## src/rtl/vga_pkg.sv

```systemverilog
// Shared screen geometry, pixel field widths and arbiter state encoding.
package vga_pkg;
   localparam int SCREEN_W = 160;
   localparam int SCREEN_H = 120;
   localparam int X_W      = 8;
   localparam int Y_W      = 7;
   localparam int COLOR_W  = 3;

   typedef enum logic {
      ST_IDLE  = 1'b0,
      ST_CLEAR = 1'b1
   } state_t;

   typedef struct packed {
      logic [X_W-1:0]     x;
      logic [Y_W-1:0]     y;
      logic [COLOR_W-1:0] color;
   } pix_t;
endpackage

```

## src/rtl/vga_plot_arbiter_if.sv

```systemverilog
// Two-requester pixel request bundle; master drives requests, slave returns ready.
interface vga_plot_arbiter_if;
   import vga_pkg::*;

   logic [1:0]              req_valid;
   logic [1:0][X_W-1:0]     req_x;
   logic [1:0][Y_W-1:0]     req_y;
   logic [1:0][COLOR_W-1:0] req_color;
   logic [1:0]              req_ready;

   modport master (output req_valid, req_x, req_y, req_color, input req_ready);
   modport slave  (input req_valid, req_x, req_y, req_color, output req_ready);
endinterface

```

## src/rtl/vga_plot_arbiter_rr_arb2.sv

```systemverilog
// Two-way round-robin grant; combinational ready, last grant advances only on a transfer.
module rr_arb2 (
   input  logic       clk,
   input  logic       reset,
   input  logic       en,
   input  logic [1:0] valid,
   output logic [1:0] ready
);
   logic       last_q;
   logic [1:0] grant;

   always_comb begin
      grant = valid;
      if (valid == 2'b11)
         grant = last_q ? 2'b01 : 2'b10;
   end

   assign ready = en ? grant : 2'b00;

   // last_q resets to 1 so requester 0 wins the first contention
   always_ff @(posedge clk or negedge reset) begin
      if (!reset)
         last_q <= 1'b1;
      else if (|(valid & ready))
         last_q <= ready[1];
   end
endmodule

```

## src/rtl/vga_plot_arbiter.sv

```systemverilog
// Arbitrates two pixel writers onto the vga_adapter port and runs a full-screen clear sweep.
// Request pixels appear one cycle after transfer; requests are stalled for the whole sweep.
module vga_plot_arbiter
   import vga_pkg::*;
#(
   parameter int XMAX = SCREEN_W,
   parameter int YMAX = SCREEN_H
) (
   input  logic                clk,
   input  logic                reset,
   input  logic                clr_start,
   input  logic [COLOR_W-1:0]  clr_color,
   vga_plot_arbiter_if.slave   req,
   output logic [X_W-1:0]      x_out,
   output logic [Y_W-1:0]      y_out,
   output logic [COLOR_W-1:0]  color_out,
   output logic                plot,
   output logic                busy,
   output logic                clr_done,
   output logic                range_err
);
   localparam int CX_W = $clog2(XMAX + 1);
   localparam int CY_W = $clog2(YMAX + 1);

   state_t              state, state_nxt;
   logic [CX_W-1:0]     cx;
   logic [CY_W-1:0]     cy;
   logic [COLOR_W-1:0]  clr_col;
   logic                arb_en;
   logic                last_pix;
   logic                xfer;
   logic                in_range;
   pix_t                sel_pix;

   rr_arb2 u_arb (
      .clk   (clk),
      .reset (reset),
      .en    (arb_en),
      .valid (req.req_valid),
      .ready (req.req_ready)
   );

   assign last_pix = (cx == CX_W'(XMAX - 1)) && (cy == CY_W'(YMAX - 1));
   assign xfer     = |(req.req_valid & req.req_ready);

   always_comb begin
      sel_pix = req.req_ready[1]
              ? '{x: req.req_x[1], y: req.req_y[1], color: req.req_color[1]}
              : '{x: req.req_x[0], y: req.req_y[0], color: req.req_color[0]};
      in_range = ({24'd0, sel_pix.x} < 32'(XMAX)) && ({25'd0, sel_pix.y} < 32'(YMAX));
   end

   always_ff @(posedge clk or negedge reset) begin
      if (!reset)
         state <= ST_IDLE;
      else
         state <= state_nxt;
   end

   always_comb begin
      state_nxt = state;
      case (state)
         ST_IDLE:  if (clr_start) state_nxt = ST_CLEAR;
         ST_CLEAR: if (last_pix)  state_nxt = ST_IDLE;
         default:  state_nxt = ST_IDLE;
      endcase
   end

   // busy spans the clr_done cycle so it drops right after the final pixel
   always_comb begin
      arb_en = (state == ST_IDLE) && !clr_start;
      busy   = (state == ST_CLEAR) || clr_done;
   end

   always_ff @(posedge clk or negedge reset) begin
      if (!reset) begin
         x_out     <= '0;
         y_out     <= '0;
         color_out <= '0;
         plot      <= 1'b0;
         clr_done  <= 1'b0;
         range_err <= 1'b0;
         cx        <= '0;
         cy        <= '0;
         clr_col   <= '0;
      end else begin
         plot      <= 1'b0;
         clr_done  <= 1'b0;
         range_err <= 1'b0;
         if (state == ST_IDLE) begin
            if (clr_start) begin
               clr_col <= clr_color;
               cx      <= '0;
               cy      <= '0;
            end else if (xfer) begin
               if (in_range) begin
                  x_out     <= sel_pix.x;
                  y_out     <= sel_pix.y;
                  color_out <= sel_pix.color;
                  plot      <= 1'b1;
               end else begin
                  range_err <= 1'b1;
               end
            end
         end else begin
            x_out     <= X_W'(cx);
            y_out     <= Y_W'(cy);
            color_out <= clr_col;
            plot      <= 1'b1;
            if (last_pix) begin
               clr_done <= 1'b1;
               cx       <= '0;
               cy       <= '0;
            end else if (cx == CX_W'(XMAX - 1)) begin
               cx <= '0;
               cy <= cy + 1'b1;
            end else begin
               cx <= cx + 1'b1;
            end
         end
      end
   end
endmodule

```

## src/flat_wrapper.sv

```systemverilog
// flat-port wrapper written by rule: the top's interface ports become plain ports
module vga_plot_arbiter_flat import vga_pkg::*;
#(
   parameter int XMAX = SCREEN_W,
   parameter int YMAX = SCREEN_H
)
  (clk, reset, clr_start, clr_color, x_out, y_out, color_out, plot, busy, clr_done, range_err, req_req_valid, req_req_x, req_req_y, req_req_color, req_req_ready);
  vga_plot_arbiter_if req_i ();
  input  logic clk;
  input  logic reset;
  input  logic clr_start;
  input  logic [COLOR_W-1:0] clr_color;
  output logic [X_W-1:0] x_out;
  output logic [Y_W-1:0] y_out;
  output logic [COLOR_W-1:0] color_out;
  output logic plot;
  output logic busy;
  output logic clr_done;
  output logic range_err;
  input wire logic [$bits(req_i.req_valid)-1:0] req_req_valid;
  input wire logic [$bits(req_i.req_x)-1:0] req_req_x;
  input wire logic [$bits(req_i.req_y)-1:0] req_req_y;
  input wire logic [$bits(req_i.req_color)-1:0] req_req_color;
  output wire logic [$bits(req_i.req_ready)-1:0] req_req_ready;
  assign req_i.req_valid = req_req_valid;
  assign req_i.req_x = req_req_x;
  assign req_i.req_y = req_req_y;
  assign req_i.req_color = req_req_color;
  assign req_req_ready = req_i.req_ready;
  vga_plot_arbiter #(.XMAX(XMAX), .YMAX(YMAX)) u_core (.clk(clk), .reset(reset), .clr_start(clr_start), .clr_color(clr_color), .req(req_i), .x_out(x_out), .y_out(y_out), .color_out(color_out), .plot(plot), .busy(busy), .clr_done(clr_done), .range_err(range_err));
endmodule
```

## config.mk

```make
export PLATFORM = asap7
export DESIGN_NAME = vga_plot_arbiter_flat
export DESIGN_NICKNAME = d
export VERILOG_FILES = /design/src/rtl/vga_pkg.sv /design/src/rtl/vga_plot_arbiter_if.sv /design/src/rtl/vga_plot_arbiter_rr_arb2.sv /design/src/rtl/vga_plot_arbiter.sv /design/src/flat_wrapper.sv
export SDC_FILE = /design/constraint.sdc
export NUM_CORES = 1
export LEC_CHECK = 0
export ABC_AREA = 0
export BUFFER_PORTS_ARGS = -buffer_cell BUFx4_ASAP7_75t_R
export CAP_MARGIN = 20
export CORE_UTILIZATION = 55
export CORNER = TC
export CTS_CLUSTER_DIAMETER = 25
export CTS_CLUSTER_SIZE = 14
export DETAILED_ROUTE_END_ITERATION = 7
export GPL_ROUTABILITY_DRIVEN = 0
export PLACE_DENSITY = 0.86
export REMOVE_ABC_BUFFERS = 1
export SETUP_SLACK_MARGIN = 15.0
export SYNTH_ARGS = -nofsm -noshare
export SYNTH_HDL_FRONTEND = slang
export SYNTH_HIERARCHICAL = 1
export SYNTH_MINIMUM_KEEP_SIZE = 0
export SYNTH_SLANG_ARGS = --single-unit
```

## constraint.sdc

```tcl
# times in ps, capacitances in fF
create_clock -name clk -period 1050 [get_ports clk]
set_input_delay 105 -clock clk [delete_from_list [all_inputs] [get_ports clk]]
set_output_delay 105 -clock clk [all_outputs]
set_load 0.5 [all_outputs]
```

Yosys cells after proc, flatten, opt, wreduce, memory -nomap -nowiden
Cells that the tools add are included.

Memory bits (writable): 0. Memories kept: 0. Flip-flop bits (word level): 41. ROM bits: 0. Latch bits: 0. Logic and storage cells: 71.

Equal/unequal tests: 5. $lt $le $gt $ge: 2. Bitwise gates (word level): 2. Multiply operators: 0. Reduce and logical (&&, ||, !) cells: 12. Shifts and indexed selects: 0. Div/mod/pow operators: 0. Add/sub/neg operators: 2. Multiplexer cells: 37.

Operators with widths (count): 8-bit two-way mux (8); 7-bit two-way mux (8); 18-bit two-way mux (1); 1-bit two-way mux (12); 3-bit two-way mux (4); 8-bit by 1-bit adder with 8-bit output (second input constant) (1); 8-bit equality test (second input constant) (1); 8-bit < comparator (second input constant) (1); 7-bit by 1-bit adder with 7-bit output (second input constant) (1); 7-bit equality test (second input constant) (1); 7-bit < comparator (second input constant) (1); 2-bit two-way mux (3); 2-bit nonzero test (3); 2-bit AND reduction (2); 1-bit logical AND (3); 3-bit inequality test (second input constant) (1); 3-bit AND reduction (1); 2-bit AND (1); 2-bit equality test (second input constant) (1); 2-bit by 1-bit inequality test with 1-bit output (second input constant) (1); 1-bit case mux with 2 select lines (1); 2-bit OR reduction (1); 1-bit logical NOT (1); 1-bit logical OR (1); 1-bit inverter (1).

Logic depth before layout (Yosys ltp)
Gate-level depths: netlist of the first run.

Word-level depth: 10. Depth in mapped cells: 11.

Cells and area by module
The synthesis of the first run kept the hierarchy.

Modules (own cells, without submodules): vga_plot_arbiter (area each 35.998 sq um, cells an instance 277, times used 1); rr_arb2 (area each 1.064 sq um, cells an instance 9, times used 1).

Least setup slack after synthesis of the first run
Ideal clock, no wire load.

Path type: input -> register. Start: in clr_start. End: reg u_core.x_out[2]. Arrival time: 405.0 ps. Stages on the path: 11. Library setup time: 26.9 ps. Path slack: 618.0 ps. Buffers on the path: 2. Path through: INVx1 NAND2x1 INVx1 OA211x2 BUFx3 AND2x2 AO32x1 OA31x2 BUFx2 OR3x1 OAI21x1.

Word-level cells in the longest chain between the ends: 8. Elaborated cells on any way between the ends: 17.

Ends and longest elaborated chain: from (decl) (line flat_wrapper.sv:11) `input logic clr_start;`; 1-bit logical NOT * (line vga_plot_arbiter.sv:71) `arb_en = (state == ST_IDLE) && !clr_start;`; 1-bit logical AND * (line vga_plot_arbiter.sv:71); named net u_core.arb_en (line vga_plot_arbiter.sv:29) `logic arb_en;`; 2-bit two-way mux * (line vga_plot_arbiter_rr_arb2.sv:18) `assign ready = en ? grant : 2'b00;`; named net req_req_ready[1] (line flat_wrapper.sv:24) `output wire logic [$bits(req_i.req_ready)-1:0] req_req_ready;`; 18-bit two-way mux (line vga_plot_arbiter.sv:48) `? '{x: req.req_x[1], y: req.req_y[1], color: req.req_color[1]}`; 8-bit < comparator, or another cell as far along (line vga_plot_arbiter.sv:50) `in_range = ({24'd0, sel_pix.x} < 32'(XMAX)) && ({25'd0, sel_pix.y} < 32'(YMAX));`; 1-bit logical AND or 8-bit two-way mux (tied branches) (line vga_plot_arbiter.sv:50, vga_plot_arbiter.sv:95); 2-bit nonzero test (no line) or 8-bit two-way mux (tied branches); 3-bit AND reduction (no line) or 8-bit two-way mux (tied branches); to (signal assigned) (line vga_plot_arbiter.sv:97) `x_out <= sel_pix.x;`; to (signal assigned) (line vga_plot_arbiter.sv:106) `x_out <= X_W'(cx);`; to (decl) (line vga_plot_arbiter.sv:14) `output logic [X_W-1:0] x_out,`.

Mark *: on every way through the listed nets, which the timed path passes. The rest lies on a longest branch. The select of a mux whose other input is x is not followed. A chain may end at the register's enable or synchronous reset.

Worst setup path after layout of the first run
Start: reg u_core.state. End: reg u_core.x_out[4].

Word-level cells in the longest chain between the ends: 8. Elaborated cells on any way between the ends: 17.

Ends and longest elaborated chain: from (decl) (line vga_plot_arbiter.sv:25) `state_t state, state_nxt;`; from (signal assigned) (line vga_plot_arbiter.sv:57) `state <= state_nxt;`; 1-bit inverter (no line) *; 1-bit logical AND * (line vga_plot_arbiter.sv:71); named net u_core.arb_en (line vga_plot_arbiter.sv:29); 2-bit two-way mux * (line vga_plot_arbiter_rr_arb2.sv:18); 18-bit two-way mux (line vga_plot_arbiter.sv:48); 8-bit < comparator, or another cell as far along (line vga_plot_arbiter.sv:50); 1-bit logical AND or 8-bit two-way mux (tied branches) (line vga_plot_arbiter.sv:50, vga_plot_arbiter.sv:95); 2-bit nonzero test (no line) or 8-bit two-way mux (tied branches); 3-bit AND reduction (no line) or 8-bit two-way mux (tied branches).

Marks and branches as above.

==> impl_metrics.csv, run 1 <==
group,metric,value,unit
run_status,outcome,"finished clean",
sta,worst_slew_pin_slew,224,ps
pwr,p_comb_frac,0.379,
final_layout,nets,427,
sta,finalCritPeriodShare,0.610,
sta,hold_viol_final,0,
final_layout,fin_cells,443,
sta,finalClockSkew,4.80,ps
clocking,clockBufferDepth,2,
routing,ant_nets,0,
sta,setup_tns,0,ps
yosys,synth_flop_cell,"DFFASRHQNx1",
pwr,switching_share,0.342,
worst_setup_path,worstPathArrival,674,ps
worst_setup_path,cp_common_cell,"INVx1",
routing,drtPass1Iterations,4,
worst_setup_path,regToRegSetupSlack,409,ps
routing,vias_per_cell,6.56,
floorplan,fp.dieW,10.2,µm
clocking,cts_sinks,41,
floorplan,dieHeight,10.2,µm
routing,routed_wl,771,µm
placement,dp_hpwl,603,µm
flow_run,drv_cap,0,
sta,max_clock_freq,1560,MHz
floorplan,start_util,0.561,
floorplan,die_area,104,µm²
global_routing,grt_pass1_vias,2797,
floorplan,row_count,30,
final_layout,fillerInstances,371,
sta,period_needed,641,ps
clocking,cts-root-buf,"BUFx2",
pwr,pwr-share-seq,0.445,
pwr,power.leakage,35.5,nW
worst_setup_path,worstPathRequired,1083,ps
yosys,seq_area_frac_synth,0.419,
pwr,p_int,0.0849,mW
yosys,ys_seq_elements,41,
clocking,cts_buffers,5,
routing,wl_per_cell,1.74,µm
routing,vias,2904,
worst_setup_path,path_cells,"NAND2x1 > INVx1 > OA211x2 > INVx1 > AO32x1 > OA31x2 > INVx1 > OAI21x1",
pwr,power.density,2770,nW/µm²
worst_setup_path,path_class,"flip-flop to flip-flop",
global_routing,grt_pass1_wl,1250,µm
yosys,ys_async_sr_fraction,1.00,
worst_setup_path,crit_fanout,38,
floorplan,num_io_pins,68,
routing,drtIter0Drc,55,
final_layout,final_cell_area,46.7,µm²
pwr,pwr-share-clk,0.176,
placement,port_buffers,67,
worst_setup_path,cp-start-kind,"flip-flop",
clocking,post_cts_resized,0,
sta,report.final.setup_viol,0,
min_path,hold_class,"flip-flop to flip-flop",
yosys,yosysWarnings,34,
yosys,ys_types,28,
sta,relSlewSlack,0.300,
placement,dpl.cell_count,436,
clocking,htree_levels,2,
yosys,synth_area,37.1,µm²
clocking,cts_setup_buffers,0,
global_routing,grt_overflow,0,
placement,place_area,46.0,µm²
sta,maxSlewViolCount,0,
yosys,syn_inst,286,
worst_setup_path,critPathTopFamily,"compound AO/OA/AOI/OAI gates",
worst_setup_path,crit_path_end_kind,"flip-flop",
clocking,cts_tree,"done",
worst_setup_path,worst-path-buf-inv,3,
final_layout,antenna_cells,0,
yosys,syn_area_per_cell,0.130,µm²
pwr,p_switching,0.0442,mW
pwr,vdd_drop_max,0.000765,V
clocking,cts_hold_buffers,0,
worst_setup_path,max_stage_delay,140,ps
global_routing,grt_max_degree,42,
sta,grt_setup_unrepaired,"false",
worst_setup_path,slowest_stage,"DFFASRHQNx1",
routing,drc,0,
final_layout,drive_gt1_frac,0.332,
floorplan,core,66.0,µm²
clocking,clk_latency,53,ps
clocking,clkTransAtPathRegs,34,ps
sta,holdWs,55.3,ps
final_layout,syn_to_final_growth,25.9,%
global_routing,track_usage,0.0952,
[kinds of logic (layout without fill, tap and decap cells)]
group / Yosys count / count (layout) / share of synthesized area
compound gates: 94 / 94 / 0.287
simple gates: 77 / 77 / 0.190
buf+inv: 72 / 130 / 0.101
flops: 41 / 41 / 0.419
other cells: 2 / 41 / 0.00236
[cells in the mapped netlist, types with 3 or more instances]
cell,number,share of area
AND2x2,5,0.012
AND3x1,3,0.0071
AO21x1,25,0.059
AO22x1,4,0.014
AO32x1,3,0.0094
AOI211x1,6,0.028
AOI21x1,3,0.0094
BUFx2,10,0.020
BUFx3,5,0.012
DFFASRHQNx1,41,0.42
INVx1,56,0.066
NAND2x1,31,0.073
NOR2x1,6,0.014
OA211x2,20,0.063
OA21x2,13,0.036
OAI21x1,18,0.057
OR2x2,13,0.031
OR3x1,7,0.017
OR4x1,5,0.014
OR5x1,3,0.0094
[state kept, by name, indices dropped and copies added (netlist names), 3 cells and up]
signal / cells
u_core/y_out: 7
u_core/x_out: 8
u_core/color_out: 3
u_core/clr_col: 3
u_core/cx: 8
u_core/cy: 7
[through the flow]
| stage | total power, mW | utilization | setup slack (ps) |
|---|---|---|---|
| floorplan | 0.0877 | - | 498 |
| global placement | 0.106 | 0.697 | 439 |
| detailed placement | 0.108 | 0.697 | 419 |
| CTS | 0.129 | 0.706 | 413 |
| global route | 0.134 | 0.706 | 390 |
| finish | 0.129 | 0.706 | 409 |
[worst reg2reg max path, stage delays in order (launching register included)]
cell and delay (ps):
DFFASRHQNx1 140, NAND2x1 66, INVx1 42, OA211x2 103, INVx1 53, AO32x1 39, OA31x2 72, INVx1 78
OAI21x1 28
[layout make-up]
| class | instances | area [µm²] | area share |
|---|---|---|---|
| flip-flops and latches | 41 | 15.5 | 0.333 |
| multi-input cells | 171 | 17.7 | 0.379 |
| tie cells | 41 | 1.79 | 0.0384 |
| inverters | 56 | 2.45 | 0.0525 |
| clock buffers | 7 | 0.612 | 0.0131 |
| well taps | 60 | 1.75 | 0.0375 |
| repair buffers | 67 | 6.84 | 0.147 |
[per-layer routing]
layer | vias to the layer above | wire length, µm | global-route usage
M2 | 1546 | 239 | 0.194
M6 | 0 | 0 | 0
M5 | 0 | 57 | 0.0413
M1 | 1104 | - | -
M4 | 53 | 82 | 0.0272
M7 | - | 0 | 0
M3 | 201 | 391 | 0.202
[power groups by stage]
stage | clock, mW | sequential, mW | combinational, mW
finish | 0.0228 | 0.0575 | 0.0489
global route | 0.0241 | 0.0582 | 0.0517
CTS | 0.0230 | 0.0574 | 0.0490
detailed placement | 0 | 0.0587 | 0.0489
global placement | 0 | 0.0583 | 0.0480
floorplan | 0 | 0.0569 | 0.0308
[placed cells by master, fill, tap and decap left out]
cell type and instances:
BUFx8 1, OR3x1 7, OA21x2 13, OA211x2 20, AND4x1 1, AOI211x1 6
AND3x1 3, AND5x1 1, OR4x1 5, OAI21x1 18, OA31x2 1, AO32x1 3
AOI221x1 1, OR5x1 3, INVx1 56, BUFx4 67, OR2x2 13, NOR2x1 6
AO22x1 4, NOR3x1 1, TIEHIx1 41, AOI21x1 3, NAND2x1 31, AO21x1 25
AND3x2 1, AND2x2 5, DFFASRHQNx1 41, BUFx2 6
[worst paths after layout]
path / to / cells after the start / start
setup / recovery: u_core/x_out[4] / 8 / u_core/state
hold / removal: u_core/x_out[1] / 1 / u_core/x_out[1]
setup reg to reg: u_core/x_out[4] / 8 / u_core/state
hold reg to reg: u_core/x_out[1] / 1 / u_core/x_out[1]
max in group asynchronous: u_core/u_arb/last_q / 1 / reset
min in group asynchronous: u_core/clr_col[1] / 1 / reset
No activity file was read; power rests on OpenSTA's default activity.
==> inputs of run 2 (changes only) <==
CORE_UTILIZATION = 50   (was 55)
PLACE_DENSITY = 0.83   (was 0.86)
clock period = 570 ps   (was 1050 ps; I/O delays follow)
==> run 2 against run 1 <==
Effect of this change: clock-buffer cell count down 1; sequential power up 79%; global-route usage down 1.1 points; cell area up 0.69%; clock skew up 0.44 ps; sequential share of layout area down 0.23 points; setup slack worse by 320 ps; critical path depth unchanged; non-clock buffer count up 2; fmax up 32%; via count down 2.5%; largest cell class unchanged.
==> impl_metrics.csv, run 2 (synthesis gave the netlist of run 1 again) <==
group,metric,value,unit
sta,grt_setup_unrepaired,"false",
clocking,cts_buffers,5,
floorplan,num_io_pins,68,
clocking,clkTransAtPathRegs,40,ps
sta,hold_viol_final,0,
clocking,clockBufferDepth,2,
sta,relSlewSlack,0.386,
final_layout,fillerInstances,403,
global_routing,grt_max_degree,42,
routing,routed_wl,749,µm
worst_setup_path,crit_fanout,27,
pwr,vdd_drop_max,0.00116,V
sta,report.final.setup_viol,0,
sta,worst_slew_pin_slew,196,ps
final_layout,final_cell_area,47.0,µm²
sta,finalCritPeriodShare,0.851,
routing,ant_nets,0,
clocking,cts_sinks,41,
worst_setup_path,path_class,"flip-flop to flip-flop",
sta,setup_slack,84.7,ps
sta,maxSlewViolCount,0,
placement,port_buffers,67,
placement,dp_hpwl,576,µm
worst_setup_path,cp-start-kind,"flip-flop",
routing,drtPass1Iterations,3,
clocking,cts_setup_buffers,0,
worst_setup_path,worstPathArrival,520,ps
floorplan,row_count,31,
clocking,cts-root-buf,"BUFx2",
floorplan,core,71.4,µm²
floorplan,die_area,113,µm²
final_layout,final_cell_mix,"BUFx4 (67), INVx1 (56), DFFASRHQNx1 (41), TIEHIx1 (41), NAND2x1 (31)",
pwr,power.leakage,35.9,nW
floorplan,start_util,0.519,
run_status,outcome,"finished clean",
min_path,hold_class,"input pin to asynchronous set/reset pin",
routing,wl_m3,374,µm
sta,max_clock_freq,2060,MHz
pwr,power.density,5100,nW/µm²
routing,vias,2831,
final_layout,drive_gt1_frac,0.337,
placement,place_ws,59.8,ps
clocking,htree_levels,2,
clocking,post_cts_resized,0,
final_layout,layout_commonest_cell,"BUFx4",
routing,drc,0,
routing,wl_per_cell,1.67,µm
routing,drtIter0Drc,60,
final_layout,syn_to_final_growth,26.8,%
floorplan,dieHeight,10.6,µm
worst_setup_path,worstPathRequired,605,ps
pwr,power,0.240,mW
global_routing,grt_pass1_vias,2749,
routing,vias_per_cell,6.32,
clocking,clk_latency,56,ps
global_routing,grt_overflow,0,
global_routing,grt_pass1_wl,1220,µm
sta,period_needed,485,ps
final_layout,reg.largest.list,"u_core/cx: 8 flops, u_core/x_out: 8 flops",
routing,wl_m4,75,µm
floorplan,fp.dieW,10.6,µm
placement,place_area,46.3,µm²
final_layout,nets,429,
final_layout,antenna_cells,0,
clocking,cts_tree,"done",
clocking,cts_hold_buffers,0,
sta,finalClockSkew,5.25,ps
routing,wl_m2,252,µm
sta,setup_tns,0,ps
global_routing,track_usage,0.0847,
flow_run,drv_cap,0,
worst_setup_path,crit_path_end_kind,"flip-flop",
sta,holdWs,8.55,ps
## run 2: cell types whose count changed in the layout (fill, tap and decap cells not counted)
cell / delta
BUFx2: -1
INVx3: +1
INVx4: +1
BUFx3: +2
## run 2: stage by stage
step	std cells	utilization
3_5_place_dp	440	0.648
4_1_cts	448	0.658
2_1_floorplan	309	-
6_report	448	0.658
3_3_place_gp	440	0.648
5_1_grt	448	0.658
## run 2: per-layer routing
metal | share of wire | vias up | global-route usage
M4 | 0.10 | 51 | 0.0232
M6 | 0 | 0 | 0
M1 | - | 1109 | -
M5 | 0.063 | 0 | 0.0359
M3 | 0.50 | 194 | 0.173
M2 | 0.34 | 1477 | 0.182
M7 | 0 | - | 0
## run 2: layout make-up
type	instances	area [µm²]	area share
clock inverter	2	0.160	0.00341
clock buffer	6	0.539	0.0115
inverter	56	2.45	0.0521
sequential	41	15.5	0.331
tap	62	1.81	0.0385
tie	41	1.79	0.0382
timing repair buffer	69	7.01	0.149
multi-input combinational	171	17.7	0.376
## run 2: worst max-delay path, cell delays in order, from the launching register on
cell and delay [ps]:
DFFASRHQNx1 70, NAND2x1 29, INVx1 32, OA211x2 81, INVx1 37, AO32x1 37, OA31x2 70, INVx1 76
OAI21x1 25
## run 2: worst paths after layout
kind	startpoint	endpoint	slack, ps	cells after the start
max	u_core/state	u_core/color_out[1]	85	8
min	reset	u_core/clr_done	9	1
min in group clk	clr_start	u_core/state	24	2
max in group asynchronous	reset	u_core/u_arb/last_q	501	1
min reg2reg	u_core/x_out[3]	u_core/x_out[3]	54	1
max reg2reg	u_core/state	u_core/color_out[1]	85	8
## run 2: report_power, final
part	switching [mW]	total (mW)	internal (mW)
combinational	0.0383	0.0903	0.0520
clock	0.0293	0.0457	0.0164
sequential	0.0158	0.103	0.0877
